**config.mk**
```make
export PLATFORM = ihp-sg13g2
export DESIGN_NAME = spi_flash_responder
export DESIGN_NICKNAME = d
export VERILOG_FILES = /design/src/rtl/spi_flash_pkg.sv /design/src/rtl/spi_sync_edge.sv /design/src/rtl/spi_flash_responder.sv
export SDC_FILE = /design/constraint.sdc
export NUM_CORES = 1
export LEC_CHECK = 0
export BUFFER_PORTS_ARGS = -buffer_cell sg13g2_buf_2
export CAP_MARGIN = 0
export CORE_MARGIN = 20
export CORE_UTILIZATION = 54
export CTS_CLUSTER_DIAMETER = 50
export DETAILED_ROUTE_END_ITERATION = 6
export PLACE_DENSITY = 0.8
export SYNTH_ARGS = -nofsm -noshare
export SYNTH_HDL_FRONTEND = slang
export SYNTH_HIERARCHICAL = 1
export SYNTH_SLANG_ARGS = --single-unit
```
**constraint.sdc**
```tcl
create_clock -name clk_in1 -period 1.16 [get_ports clk_in1]
set_input_delay 0.058 -clock clk_in1 [delete_from_list [all_inputs] [get_ports clk_in1]]
set_output_delay 0.058 -clock clk_in1 [all_outputs]
set_load 0.02 [all_outputs]
```
**src/rtl/spi_flash_pkg.sv**
```systemverilog
// Shared opcodes, responder FSM states and status-register bit positions
// for the SPI flash responder.
package spi_flash_pkg;

  localparam logic [7:0] CMD_READ = 8'h03;
  localparam logic [7:0] CMD_PP   = 8'h02;
  localparam logic [7:0] CMD_WREN = 8'h06;
  localparam logic [7:0] CMD_WRDI = 8'h04;
  localparam logic [7:0] CMD_RDSR = 8'h05;
  localparam logic [7:0] CMD_RDID = 8'h9F;

  typedef enum logic [2:0] {
    ST_IDLE   = 3'd0,
    ST_CMD    = 3'd1,
    ST_ADDR   = 3'd2,
    ST_TX     = 3'd3,
    ST_RX     = 3'd4,
    ST_IGNORE = 3'd5
  } resp_state_t;

  localparam int STATUS_WIP = 0;
  localparam int STATUS_WEL = 1;

  // Synthetic read data used when no memory array is built.
  function automatic logic [7:0] read_pattern(input logic [7:0] addr);
    return addr ^ 8'hA5;
  endfunction

endpackage

```
**src/rtl/spi_sync_edge.sv**
```systemverilog
// Two-flop synchronizer for one asynchronous SPI pin, plus a delayed copy
// that yields single-cycle rise and fall pulses in the clk_in1 domain.
module spi_sync_edge
  import spi_flash_pkg::*;
#(
  parameter logic RESET_VAL = 1'b0
) (
  input  logic clk_in1,
  input  logic reset,
  input  logic i_async,
  output logic o_level,
  output logic o_rise,
  output logic o_fall
);

  logic r_meta;
  logic r_sync;
  logic r_dly;

  always_ff @(posedge clk_in1 or posedge reset) begin
    if (reset) begin
      r_meta <= RESET_VAL;
      r_sync <= RESET_VAL;
      r_dly  <= RESET_VAL;
    end else begin
      r_meta <= i_async;
      r_sync <= r_meta;
      r_dly  <= r_sync;
    end
  end

  assign o_level = r_sync;
  assign o_rise  = r_sync & ~r_dly;
  assign o_fall  = ~r_sync & r_dly;

endmodule

```
**src/rtl/spi_flash_responder.sv**
```systemverilog
// Mode-0 SPI serial-flash responder (RDID, RDSR, READ, optional WREN/WRDI/PP).
// Define SPI_RESP_PROGRAM_EN to build the byte memory and program/busy logic.
module spi_flash_responder
  import spi_flash_pkg::*;
#(
  parameter logic [23:0] JEDEC_ID    = 24'hEF4016,
  parameter int          MEM_AW      = 8,
  parameter int          BUSY_CYCLES = 64
) (
  input  logic       clk_in1,
  input  logic       reset,
  input  logic       spi_sck,
  input  logic       spi_cs_n,
  input  logic       spi_mosi,
  output logic       spi_miso,
  output logic       spi_miso_oe,
  output logic       cmd_valid,
  output logic [7:0] cmd_code,
  output logic [7:0] status
);

  logic w_sck_rise;
  logic w_sck_fall;
  logic w_cs_n;
  logic w_cs_rise;
  logic w_mosi;
  logic w_unused_sck_level;
  logic w_unused_cs_fall;
  logic w_unused_mosi_rise;
  logic w_unused_mosi_fall;
  logic w_unused_busy;

  spi_sync_edge #(.RESET_VAL(1'b0)) u_sync_sck (
    .clk_in1 (clk_in1),
    .reset   (reset),
    .i_async (spi_sck),
    .o_level (w_unused_sck_level),
    .o_rise  (w_sck_rise),
    .o_fall  (w_sck_fall)
  );

  spi_sync_edge #(.RESET_VAL(1'b1)) u_sync_cs (
    .clk_in1 (clk_in1),
    .reset   (reset),
    .i_async (spi_cs_n),
    .o_level (w_cs_n),
    .o_rise  (w_cs_rise),
    .o_fall  (w_unused_cs_fall)
  );

  spi_sync_edge #(.RESET_VAL(1'b0)) u_sync_mosi (
    .clk_in1 (clk_in1),
    .reset   (reset),
    .i_async (spi_mosi),
    .o_level (w_mosi),
    .o_rise  (w_unused_mosi_rise),
    .o_fall  (w_unused_mosi_fall)
  );

  assign w_unused_busy = (BUSY_CYCLES != 0);

  resp_state_t       r_state;
  logic [4:0]        r_bit_cnt;
  logic [7:0]        r_shift_in;
  logic [MEM_AW-1:0] r_addr;
  logic [7:0]        r_tx_shift;
  logic [2:0]        r_tx_bit;
  logic [1:0]        r_id_idx;
  logic              r_miso;
  logic              r_miso_oe;
  logic              r_cmd_valid;
  logic [7:0]        r_cmd_code;

  logic [7:0]  w_in_byte;
  logic        w_cmd_done;
  logic        w_wel;
  logic        w_wip;
  logic [7:0]  w_status;
  logic [7:0]  w_mem_rdata;
  logic [7:0]  w_tx_byte;
  resp_state_t w_decode_state;

  assign w_in_byte  = {r_shift_in[6:0], w_mosi};
  assign w_cmd_done = (r_state == ST_CMD) && !w_cs_n && w_sck_rise &&
                      (r_bit_cnt == 5'd7);

  always_comb begin
    w_status             = 8'h00;
    w_status[STATUS_WEL] = w_wel;
    w_status[STATUS_WIP] = w_wip;
  end

  // While a program is in progress only status polling is honoured.
  always_comb begin
    w_decode_state = ST_IGNORE;
    if (w_wip) begin
      if (w_in_byte == CMD_RDSR) w_decode_state = ST_TX;
    end else begin
      case (w_in_byte)
        CMD_RDID, CMD_RDSR: w_decode_state = ST_TX;
        CMD_READ:           w_decode_state = ST_ADDR;
`ifdef SPI_RESP_PROGRAM_EN
        CMD_PP:             if (w_wel) w_decode_state = ST_ADDR;
`endif
        default:            w_decode_state = ST_IGNORE;
      endcase
    end
  end

  always_comb begin
    w_tx_byte = 8'h00;
    case (r_cmd_code)
      CMD_RDID: begin
        case (r_id_idx)
          2'd0:    w_tx_byte = JEDEC_ID[23:16];
          2'd1:    w_tx_byte = JEDEC_ID[15:8];
          2'd2:    w_tx_byte = JEDEC_ID[7:0];
          default: w_tx_byte = 8'h00;
        endcase
      end
      CMD_RDSR: w_tx_byte = w_status;
      CMD_READ: w_tx_byte = w_mem_rdata;
      default:  w_tx_byte = 8'h00;
    endcase
  end

  // Response bytes are fetched at each byte boundary so RDSR sees live status.
  always_ff @(posedge clk_in1 or posedge reset) begin
    if (reset) begin
      r_state     <= ST_IDLE;
      r_bit_cnt   <= 5'd0;
      r_shift_in  <= 8'h00;
      r_addr      <= '0;
      r_tx_shift  <= 8'h00;
      r_tx_bit    <= 3'd7;
      r_id_idx    <= 2'd0;
      r_miso      <= 1'b0;
      r_miso_oe   <= 1'b0;
      r_cmd_valid <= 1'b0;
      r_cmd_code  <= 8'h00;
    end else begin
      r_cmd_valid <= 1'b0;
      if (w_cs_n) begin
        r_state    <= ST_IDLE;
        r_bit_cnt  <= 5'd0;
        r_shift_in <= 8'h00;
        r_tx_shift <= 8'h00;
        r_tx_bit   <= 3'd7;
        r_miso     <= 1'b0;
        r_miso_oe  <= 1'b0;
      end else begin
        case (r_state)
          ST_IDLE: begin
            r_state   <= ST_CMD;
            r_bit_cnt <= 5'd0;
          end
          ST_CMD: begin
            if (w_sck_rise) begin
              r_shift_in <= w_in_byte;
              if (w_cmd_done) begin
                r_bit_cnt   <= 5'd0;
                r_cmd_valid <= 1'b1;
                r_cmd_code  <= w_in_byte;
                r_state     <= w_decode_state;
                r_tx_bit    <= 3'd7;
                r_id_idx    <= 2'd0;
              end else begin
                r_bit_cnt <= r_bit_cnt + 5'd1;
              end
            end
          end
          ST_ADDR: begin
            if (w_sck_rise) begin
              r_addr <= MEM_AW'({r_addr, w_mosi});
              if (r_bit_cnt == 5'd23) begin
                r_bit_cnt <= 5'd0;
                r_state   <= (r_cmd_code == CMD_READ) ? ST_TX : ST_RX;
              end else begin
                r_bit_cnt <= r_bit_cnt + 5'd1;
              end
            end
          end
          ST_TX: begin
            if (w_sck_fall) begin
              r_miso_oe <= 1'b1;
              r_tx_bit  <= r_tx_bit - 3'd1;
              if (r_tx_bit == 3'd7) begin
                r_miso     <= w_tx_byte[7];
                r_tx_shift <= {w_tx_byte[6:0], 1'b0};
                if (r_cmd_code == CMD_RDID && r_id_idx != 2'd3)
                  r_id_idx <= r_id_idx + 2'd1;
                if (r_cmd_code == CMD_READ)
                  r_addr <= r_addr + 1'b1;
              end else begin
                r_miso     <= r_tx_shift[7];
                r_tx_shift <= {r_tx_shift[6:0], 1'b0};
              end
            end
          end
          ST_RX: begin
            if (w_sck_rise) begin
              r_shift_in <= w_in_byte;
              if (r_bit_cnt[2:0] == 3'd7) begin
                r_bit_cnt <= 5'd0;
                r_addr    <= r_addr + 1'b1;
              end else begin
                r_bit_cnt <= r_bit_cnt + 5'd1;
              end
            end
          end
          default: ;
        endcase
      end
    end
  end

`ifdef SPI_RESP_PROGRAM_EN
  localparam int DEPTH  = 2 ** MEM_AW;
  localparam int BUSY_W = (BUSY_CYCLES > 1) ? $clog2(BUSY_CYCLES + 1) : 1;

  logic [7:0]        r_mem [DEPTH] = '{default: 8'hFF};
  logic              r_wel;
  logic              r_wip;
  logic              r_rx_wrote;
  logic [BUSY_W-1:0] r_busy_cnt;
  logic              w_rx_byte_done;

  assign w_rx_byte_done = (r_state == ST_RX) && !w_cs_n && w_sck_rise &&
                          (r_bit_cnt[2:0] == 3'd7);

  // Programming can only clear bits, as on real NOR flash.
  always_ff @(posedge clk_in1) begin
    if (w_rx_byte_done) r_mem[r_addr] <= r_mem[r_addr] & w_in_byte;
  end

  always_ff @(posedge clk_in1 or posedge reset) begin
    if (reset) begin
      r_wel      <= 1'b0;
      r_wip      <= 1'b0;
      r_rx_wrote <= 1'b0;
      r_busy_cnt <= '0;
    end else begin
      if (w_cs_rise && r_state == ST_RX && r_rx_wrote) begin
        r_wip      <= (BUSY_CYCLES != 0);
        r_wel      <= 1'b0;
        r_busy_cnt <= BUSY_W'(BUSY_CYCLES);
      end else if (r_wip) begin
        if (r_busy_cnt <= BUSY_W'(1)) begin
          r_wip      <= 1'b0;
          r_busy_cnt <= '0;
        end else begin
          r_busy_cnt <= r_busy_cnt - BUSY_W'(1);
        end
      end
      if (w_cmd_done && !r_wip) begin
        if (w_in_byte == CMD_WREN)      r_wel <= 1'b1;
        else if (w_in_byte == CMD_WRDI) r_wel <= 1'b0;
      end
      if (w_rx_byte_done)            r_rx_wrote <= 1'b1;
      else if (r_state == ST_IDLE)   r_rx_wrote <= 1'b0;
    end
  end

  assign w_wel       = r_wel;
  assign w_wip       = r_wip;
  assign w_mem_rdata = r_mem[r_addr];
`else
  assign w_wel       = 1'b0;
  assign w_wip       = 1'b0;
  assign w_mem_rdata = read_pattern(8'(r_addr));
`endif

  assign spi_miso    = r_miso;
  assign spi_miso_oe = r_miso_oe;
  assign cmd_valid   = r_cmd_valid;
  assign cmd_code    = r_cmd_code;
  assign status      = w_status;

endmodule

```
==> results.yml, run 1 <==
outcome:
  status: "complete, but fails checks"
  failed_checks: "negative setup slack"
pwr:
  powerDensity_nw_per_um2: 665
  vdd.ir_drop.worst_uv: 5230
  cellLeakagePower_nw: 229
  total_power_consumption_of_the_routed_design_mw: 4.12
timing:
  setup_viol_count_final: 24
  final.setup.tns_ns: -0.799
  timing_max_transition_violations_final: 0
  hold-worst-slack_ns: 0.0738
  layout_setup_ws_ns: -0.0722
  clock.fmax_ghz: 0.812
  final-hold-violation-count: 0
  slew-limit-headroom: 0.880
  clock_skew_ns: 0.00408
  worst_pin_slew_ns: 0.301
  post-route-min-period_ns: 1.23
  rsz0062_at_grt: "true"
  number_of_max_fanout_violations_in_the_final_report: 0
  final_period_utilization: 1.06
flow_run:
  max_cap_violations: 0
clock_tree:
  htree_levels: 3
  clock_sinks: 53
  cts.root.buffer_cell: "sg13g2_buf_4"
  cts.reportedPaths.clkPinSlew_ns: 0.05
  clock_latency_on_the_worst_skew_pair_ns: 0.23
  tritoncts: "built"
  number_of_cts_inserted_buffers: 9
  cts-root-to-sink-buffers: 2
drt:
  routed_wl_mm: 9.86
  drtPass1Iterations: 4
  per_cell_via_count_in_the_routed_design: 6.45
  wire_per_inst_um: 24.5
  via_count: 2601
  detailedRoute.firstIterationViolations: 241
  antenna_violating_nets_post_route: 0
  post-route-drc-count: 0
worst_setup_path:
  r2r_setup_slack_ns: -0.07
  worst_r2r_endpoint: "r_addr[4]"
  crit_path_max_incr_delay_ns: 0.23
  critical_path.n_buffers_inverters: 1
  critPathRequiredTime_ns: 1.26
  worstSetupEndpointType: "flop"
  path_max_fanout: 4
  worstReg2RegStart: "cmd_code[2]"
  crit_slowest_cell: "sg13g2_or4_1"
  start_kind: "flop"
  crit_arrival_ns: 1.33
  timing.critical_path.cells: "or4_1 -> nor4_2 -> a21oi_2 -> buf_2 -> nor3_2 -> a221oi_1"
  rr_worst_depth: 6
  critPathTopFamily: "simple AND/OR/NAND/NOR gates"
  setup.worst_path.class: "flop to flop"
place:
  io_buffer_count: 15
  dp.final_hpwl_mm: 7.18
  placement.setup.worst_slack_ns: -0.0836
  gp_congestion: 0.518
global_routing:
  globalRoute.totalOverflow: 0
  vias_in_the_first_global_route: 2495
  maximum_number_of_pins_on_one_net_before_global_route_repair: 9
  grt_first_pass_wirelength_mm: 15.2
  grt_antenna_before_repair: 0
  grt_use_total: 0.0684
synthesis:
  avgSynthCellArea_um2: 16.7
  synthesis.area_um2: 5250
  netlist_instances: 315
  yosys_warnings: 6
worst_hold_path:
  hp-class: "input pin to asynchronous set/reset pin"
die:
  core.rowCount: 25
  die_w_um: 139
  die_h_um: 139
  core_region_area_um2: 9300
  design.portCount: 24
  die_area_um2: 19200
  tap_cells: 0
  initial_standard_cell_utilization_of_the_core: 0.564
finish:
  multiInputGateArea_um2: 2430
  post_route_cells_drive_above_1_share: 0.194
  ff_latch_area_um2: 2610
  layout.filler_cells: 448
  num-nets-final: 407
  layout.core_utilization: 0.667
  area_growth_pct: 18.2
  insertedDiodeCount: 0
-- area by class of cell --
cell class | count | share of cell area
Multi-Input combinational cell | 220 | 0.393
Tie cell | 8 | 0.00936
Inverter | 20 | 0.0176
Clock inverter | 3 | 0.00263
Clock buffer | 9 | 0.0211
Sequential cell | 53 | 0.421
Timing Repair Buffer | 90 | 0.135
-- placed cells by master (no fill, tap or decap), types with 3 or more instances in the layout --
cell and instances:
sg13g2_a21o_1 11, sg13g2_a21oi_1 11, sg13g2_a21oi_2 7, sg13g2_a221oi_1 7, sg13g2_a22oi_1 15, sg13g2_and2_1 6, sg13g2_and4_1 3, sg13g2_buf_1 52
sg13g2_buf_2 26, sg13g2_buf_4 13, sg13g2_buf_8 5, sg13g2_dfrbpq_1 44, sg13g2_dfrbpq_2 9, sg13g2_dlygate4sd3_1 3, sg13g2_inv_1 23, sg13g2_mux2_1 16
sg13g2_nand2_1 25, sg13g2_nand2b_1 6, sg13g2_nand3_1 11, sg13g2_nand3b_1 4, sg13g2_nand4_1 4, sg13g2_nor2_1 10, sg13g2_nor2b_1 13, sg13g2_nor3_1 9
sg13g2_nor4_1 3, sg13g2_nor4_2 5, sg13g2_o21ai_1 29, sg13g2_or3_1 4, sg13g2_or4_1 3, sg13g2_tielo 8
-- through the flow --
step	cell area [um^2]	std cells
after global routing	6200	403
after global placement	5720	373
after detailed placement	5720	373
after floorplan	5310	322
final	6200	403
after CTS	6010	395
-- metal layers --
layer | up-vias | wire (um) | GRT usage | part of all wire
Metal1 | 1331 | - | - | -
Metal2 | 1194 | 5370 | 0.179 | 0.54
Metal3 | 76 | 4050 | 0.104 | 0.41
Metal4 | 0 | 433 | 0 | 0.044
Metal5 | - | 0 | 0 | 0
-- state kept, by name, indices dropped and copies added, names as in the netlist, 2 cells and up --
name and cells:
r_tx_shift 7, r_tx_bit 3, cmd_code 8, r_bit_cnt 5
r_addr 8, r_id_idx 2, r_state 3, r_shift_in 7
-- power by group --
group          internal, mW  total (mW)  switching (mW)
clock network         0.294       0.677           0.383
registers              2.61        2.69          0.0804
logic                 0.343       0.759           0.416
-- how the worst max path moves through the flow --
stage | from | endpoint | slack [ns] | depth (start not counted)
floorplan | cmd_code[3] | r_addr[6] | -0.12 | 7
global placement | cmd_code[3] | r_addr[6] | -0.03 | 5
detailed placement | cmd_code[3] | r_addr[4] | -0.08 | 6
CTS | cmd_code[2] | r_addr[4] | -0.04 | 6
global route | cmd_code[2] | r_addr[4] | -0.14 | 6
finish | cmd_code[2] | r_addr[4] | -0.07 | 6
-- repair_timing --
item,4_1_cts,5_1_grt
endpoints found under the hold margin,3,0
setup buffers,7,10
endpoints found under the setup margin,14,44
resized for setup,8,26
pin swaps,8,17
hold buffers,3,0
No activity file was read; power rests on OpenSTA's default activity.
==> inputs of run 2 (changes only) <==
--- a/config.mk
+++ b/config.mk
@@ -7,7 +7,6 @@
 export LEC_CHECK = 0
 export BUFFER_PORTS_ARGS = -buffer_cell sg13g2_buf_2
 export CAP_MARGIN = 0
-export CORE_MARGIN = 20
 export CORE_UTILIZATION = 54
 export CTS_CLUSTER_DIAMETER = 50
 export DETAILED_ROUTE_END_ITERATION = 6
==> run 2 against run 1 <==
Effect of this change:
- the run still ends with negative setup slack unresolved
- global-route usage rose by 0.76 points
- register-to-register slack got worse by 0.04 ns
- power rose by 1.0%
- critical path depth did not move
- wire length fell by 2.3%
- die area fell by 7.1%
- fmax fell by 3.0%
- utilization rose by 0.86 points
- clock skew rose by 0.00085 ns
- largest cell class unchanged
==> results.yml, run 2 (same netlist as run 1, synthesis figures left out) <==
finish:
  area_growth_pct: 19.1
  multiInputGateArea_um2: 2450
  mostFrequentLayoutCells: "53 x sg13g2_buf_1, 46 x sg13g2_dfrbpq_1, 29 x sg13g2_o21ai_1, 28 x sg13g2_buf_2, 25 x sg13g2_nand2_1"
  layout.core_utilization: 0.675
  ff_latch_area_um2: 2610
  layout.filler_cells: 426
  num-nets-final: 410
  layout.cells.most_common: "sg13g2_buf_1"
  post_route_cells_drive_above_1_share: 0.202
  insertedDiodeCount: 0
flow_run:
  max_cap_violations: 0
drt:
  via_count: 2611
  routed_wl_mm: 9.63
  per_cell_via_count_in_the_routed_design: 6.43
  antenna_violating_nets_post_route: 0
  post-route-drc-count: 0
  wire_per_inst_um: 23.7
  detailedRoute.firstIterationViolations: 239
  drtPass1Iterations: 4
worst_setup_path:
  crit_start: "cmd_code[3]"
  critPathRequiredTime_ns: 1.26
  setup.worst_path.class: "flop to flop"
  crit_arrival_ns: 1.37
  path_max_fanout: 4
  start_kind: "flop"
  worstSetupEndpointType: "flop"
  worstReg2RegStart: "cmd_code[3]"
pwr:
  cellLeakagePower_nw: 226
  vdd.ir_drop.worst_uv: 5530
  total_power_consumption_of_the_routed_design_mw: 4.16
  p_sw_uw: 910
  proportion_of_total_power_due_to_net_switching: 0.219
  clockPowerShare: 0.164
  power_frac_comb: 0.194
  seq_power_share: 0.642
  internal_mw: 3.25
  powerDensity_nw_per_um2: 666
die:
  core_region_area_um2: 9250
  die_area_um2: 17800
  initial_standard_cell_utilization_of_the_core: 0.567
  die_h_um: 134
  core.rowCount: 25
  design.portCount: 24
  tap_cells: 0
  die_w_um: 134
clock_tree:
  clock_sinks: 53
  htree_levels: 3
  cts.reportedPaths.clkPinSlew_ns: 0.05
  cts-root-to-sink-buffers: 2
  number_of_cts_inserted_buffers: 9
  clock_latency_on_the_worst_skew_pair_ns: 0.23
  cts.root.buffer_cell: "sg13g2_buf_4"
  tritoncts: "built"
place:
  dp.final_hpwl_mm: 7.16
  gp_congestion: 0.484
  io_buffer_count: 15
  placement.setup.worst_slack_ns: -0.113
worst_hold_path:
  hp-class: "input pin to asynchronous set/reset pin"
global_routing:
  maximum_number_of_pins_on_one_net_before_global_route_repair: 9
  vias_in_the_first_global_route: 2573
  grt_use_total: 0.0760
  grt_first_pass_wirelength_mm: 15.8
  globalRoute.totalOverflow: 0
  grt_antenna_before_repair: 0
outcome:
  status: "complete, but fails checks"
  failed_checks: "negative setup slack"
timing:
  final-hold-violation-count: 0
  final_period_utilization: 1.09
  timing_max_transition_violations_final: 0
  setup_viol_count_final: 12
  post-route-min-period_ns: 1.27
  worst_pin_slew_ns: 0.225
  clock_skew_ns: 0.00493
  rsz0062_at_grt: "true"
  layout_setup_ws_ns: -0.110
  slew-limit-headroom: 0.910
  number_of_max_fanout_violations_in_the_final_report: 0
  clock.fmax_ghz: 0.788
## run 2: cell types whose count changed in the layout (fill, tap and decap cells not counted), moves of 2 or more
cell	previous run	this run
sg13g2_buf_2	26	28
sg13g2_dfrbpq_2	9	7
sg13g2_dfrbpq_1	44	46
sg13g2_nor2b_2	2	4
sg13g2_nor2b_1	13	11
## run 2: area by class of cell
type / instances / share of cell area
Clock buffer: 9 / 0.0209
Clock inverter: 3 / 0.00261
Inverter: 20 / 0.0174
Multi-Input combinational cell: 220 / 0.393
Sequential cell: 53 / 0.418
Tie cell: 8 / 0.00929
Timing Repair Buffer: 93 / 0.140
## run 2: critical path: stages, from the launching register on
cell and delay [ns]:
sg13g2_dfrbpq_2 0.19, sg13g2_or4_1 0.23, sg13g2_nor4_2 0.20, sg13g2_a21oi_2 0.12, sg13g2_buf_4 0.11, sg13g2_nor3_2 0.17, sg13g2_a221oi_1 0.12
## run 2: repair_timing
action	CTS	global route
gates resized for setup	11	31
hold buffers	3	0
hold endpoints to repair	3	0
setup buffers	5	14
pin swaps	6	19
endpoints found under the setup margin	25	44
## run 2: path summary, 6_finish.rpt
check	endpoint	slack [ns]	cells past startpoint
worst max-delay path	r_addr[2]	-0.11	6
worst min-delay path	u_sync_cs/r_meta	0.07	2
worst max register to register	r_addr[2]	-0.11	6
worst min register to register	u_sync_cs/o_level	0.20	0
max in group asynchronous	cmd_code[0]	0.58	4
min in group clk_in1	u_sync_cs/o_level	0.20	0
## run 2: through the flow
| stage | instances | setup TNS, ns | area, um^2 | hold slack, ns |
|---|---|---|---|---|
| after global routing | 406 | -2.61 | 6250 | 0.0602 |
| after CTS | 393 | -0.425 | 5990 | 0.0633 |
| after global placement | 373 | -0.0946 | 5710 | 0.150 |
| final | 406 | -0.826 | 6250 | 0.0740 |
| after floorplan | 322 | -0.687 | 5310 | 0.0902 |
| after detailed placement | 374 | -0.746 | 5720 | 0.152 |
## run 2: power by group through the flow
stage	combinational [mW]	clock, mW	sequential, mW
after detailed placement	0.680	0	2.70
after floorplan	0.542	0	2.68
after global placement	0.663	0	2.70
after global routing	0.884	0.775	2.68
after CTS	0.718	0.701	2.66
final	0.808	0.683	2.67
## run 2: routing by layer
layer   vias to the layer above  global-route usage  wire length (um)
Metal3                       73               0.111              3940
Metal1                     1332                   -                 -
Metal5                        -                   0                12
Metal4                        2                   0               364
Metal2                     1204               0.205              5310
==> inputs of run 3 (changes only) <==
--- a/config.mk
+++ b/config.mk
@@ -5,7 +5,7 @@
 export SDC_FILE = /design/constraint.sdc
 export NUM_CORES = 1
 export LEC_CHECK = 0
-export BUFFER_PORTS_ARGS = -buffer_cell sg13g2_buf_2
+export BUFFER_PORTS_ARGS = -buffer_cell sg13g2_buf_4
 export CAP_MARGIN = 0
 export CORE_UTILIZATION = 54
 export CTS_CLUSTER_DIAMETER = 50
==> run 3 against run 2 <==
Effect of this change:
- the flow still finishes with violations (negative setup slack)
- combinational power fell by 6.3%
- clock skew decreased by 0.00052 ns
- clock-buffer cell count rose by 4
- critical endpoint unchanged
==> results.yml, run 3 (same netlist as run 1, synthesis figures left out) <==
outcome:
  status: "complete, but fails checks"
  failed_checks: "negative setup slack"
timing:
  number_of_max_fanout_violations_in_the_final_report: 0
  timing_max_transition_violations_final: 0
  layout_setup_ws_ns: -0.0928
  setup_viol_count_final: 7
  worst_pin_slew_ns: 0.249
  clock.fmax_ghz: 0.798
  clock_skew_ns: 0.00441
  final-hold-violation-count: 0
  rsz0062_at_grt: "true"
  slew-limit-headroom: 0.901
  final_period_utilization: 1.08
  post-route-min-period_ns: 1.25
finish:
  post_route_cells_drive_above_1_share: 0.182
  final_design_area_no_fill_um2: 6270
  mostFrequentLayoutCells: "64 x sg13g2_buf_1, 43 x sg13g2_dfrbpq_1, 29 x sg13g2_o21ai_1, 26 x sg13g2_buf_4, 25 x sg13g2_nand2_1"
  area_growth_pct: 19.4
  insertedDiodeCount: 0
  layout.cells.most_common: "sg13g2_buf_1"
  num-nets-final: 407
die:
  design.portCount: 24
  core_region_area_um2: 9250
  die_w_um: 134
  core.rowCount: 25
  die_area_um2: 17800
  die_h_um: 134
  tap_cells: 0
  initial_standard_cell_utilization_of_the_core: 0.567
flow_run:
  max_cap_violations: 0
clock_tree:
  clock_sinks: 53
  cts.reportedPaths.clkPinSlew_ns: 0.05
  cts-root-to-sink-buffers: 2
  cts.root.buffer_cell: "sg13g2_buf_4"
  tritoncts: "built"
  clock_latency_on_the_worst_skew_pair_ns: 0.23
  number_of_cts_inserted_buffers: 9
  htree_levels: 3
worst_setup_path:
  critPathRequiredTime_ns: 1.26
  crit_arrival_ns: 1.35
  timing.critical_path.cells: "or4_1 -> nor4_2 -> a21o_2 -> buf_1 -> nand3_1 -> a221oi_1"
  worstSetupEndpointType: "flop"
  start_kind: "flop"
  worst_r2r_endpoint: "r_addr[2]"
  r2r_setup_slack_ns: -0.09
  crit_path_max_incr_delay_ns: 0.23
  rr_worst_depth: 6
  setup.worst_path.class: "flop to flop"
  path_max_fanout: 7
  crit_slowest_cell: "sg13g2_or4_1"
  worstReg2RegStart: "cmd_code[3]"
place:
  instance_area_after_placement_um2: 5750
  dp.final_hpwl_mm: 6.90
  placement.setup.worst_slack_ns: -0.0835
  gp_congestion: 0.483
  io_buffer_count: 15
pwr:
  internal_mw: 3.28
  proportion_of_total_power_due_to_net_switching: 0.217
  p_sw_uw: 908
  cellLeakagePower_nw: 228
  powerDensity_nw_per_um2: 668
  vdd.ir_drop.worst_uv: 8330
  clockPowerShare: 0.176
  power_frac_comb: 0.181
  total_power_consumption_of_the_routed_design_mw: 4.19
  seq_power_share: 0.643
worst_hold_path:
  hp-class: "input pin to asynchronous set/reset pin"
drt:
  per_cell_via_count_in_the_routed_design: 6.40
  antenna_violating_nets_post_route: 0
  detailedRoute.firstIterationViolations: 308
  wire_per_inst_um: 22.9
  via_count: 2604
  post-route-drc-count: 0
  routed_wl_mm: 9.30
  drtPass1Iterations: 4
global_routing:
  vias_in_the_first_global_route: 2509
  globalRoute.totalOverflow: 0
  maximum_number_of_pins_on_one_net_before_global_route_repair: 9
  grt_use_total: 0.0735
  grt_antenna_before_repair: 0
  grt_first_pass_wirelength_mm: 15.1
run 3: cell count changes in the layout (fill, tap and decap cells not counted), sizes merged:
cell / previous run / this run
buf: 99 / 100
run 3: critical path: cells and delay by family (launching register included):
kind                   cells  cell delay [ns]
AOI/OAI and AO/OA          2             0.34
buffers and inverters      1             0.09
DFF                        1             0.19
and+or+nand+nor            3             0.49
run 3: per-layer routing:
metal | wire length, um | vias to the layer above | GRT usage
Metal1 | - | 1331 | -
Metal2 | 5000 | 1162 | 0.195
Metal3 | 3800 | 111 | 0.108
Metal4 | 509 | 0 | 0.00158
Metal5 | 0 | - | 0
run 3: worst max path at each step:
| stage | from | end | slack, ns | cells past startpoint |
|---|---|---|---|---|
| after floorplan | cmd_code[3] | r_addr[6] | -0.12 | 7 |
| final | cmd_code[3] | r_addr[2] | -0.09 | 6 |
| after global placement | cmd_code[3] | r_addr[6] | -0.02 | 5 |
| after global routing | cmd_code[3] | r_addr[6] | -0.14 | 5 |
| after detailed placement | cmd_code[3] | r_addr[6] | -0.08 | 5 |
| after CTS | cmd_code[3] | r_addr[2] | -0.09 | 6 |
run 3: power groups by stage:
stage	Sequential (mW)	Combinational [mW]	Clock, mW
finish	2.69	0.757	0.737
global route	2.70	0.825	0.833
CTS	2.68	0.670	0.751
global placement	2.71	0.633	0
detailed placement	2.72	0.645	0
floorplan	2.68	0.542	0
run 3: final cells by class:
| cell class | instances | area (um^2) |
|---|---|---|
| multi-input cells | 220 | 2450 |
| flip-flops and latches | 53 | 2610 |
| clock buffers | 13 | 160 |
| inverters | 20 | 111 |
| repair buffers | 90 | 851 |
| fillers | 418 | 2990 |
| clock inverters | 3 | 16.3 |
| tie cells | 8 | 58.1 |
run 3: stage by stage:
step | cells | TNS, ns | hold slack (ns) | utilization
6_report | 407 | -0.459 | 0.0532 | 0.677
5_1_grt | 407 | -1.27 | 0.0355 | 0.677
4_1_cts | 390 | -0.521 | 0.0455 | 0.649
3_5_place_dp | 370 | -0.424 | 0.150 | 0.621
3_3_place_gp | 370 | -0.0890 | 0.150 | 0.621
2_1_floorplan | 322 | -0.687 | 0.0902 | -
run 3: timing repair:
| item | 4_1_cts | 5_1_grt |
|---|---|---|
| hold endpoints to repair | 3 | 0 |
| setup endpoints to repair | 11 | 40 |
| resized for setup | 6 | 30 |
| pin swaps | 1 | 21 |
| hold buffers | 3 | 0 |
| setup buffers | 1 | 18 |
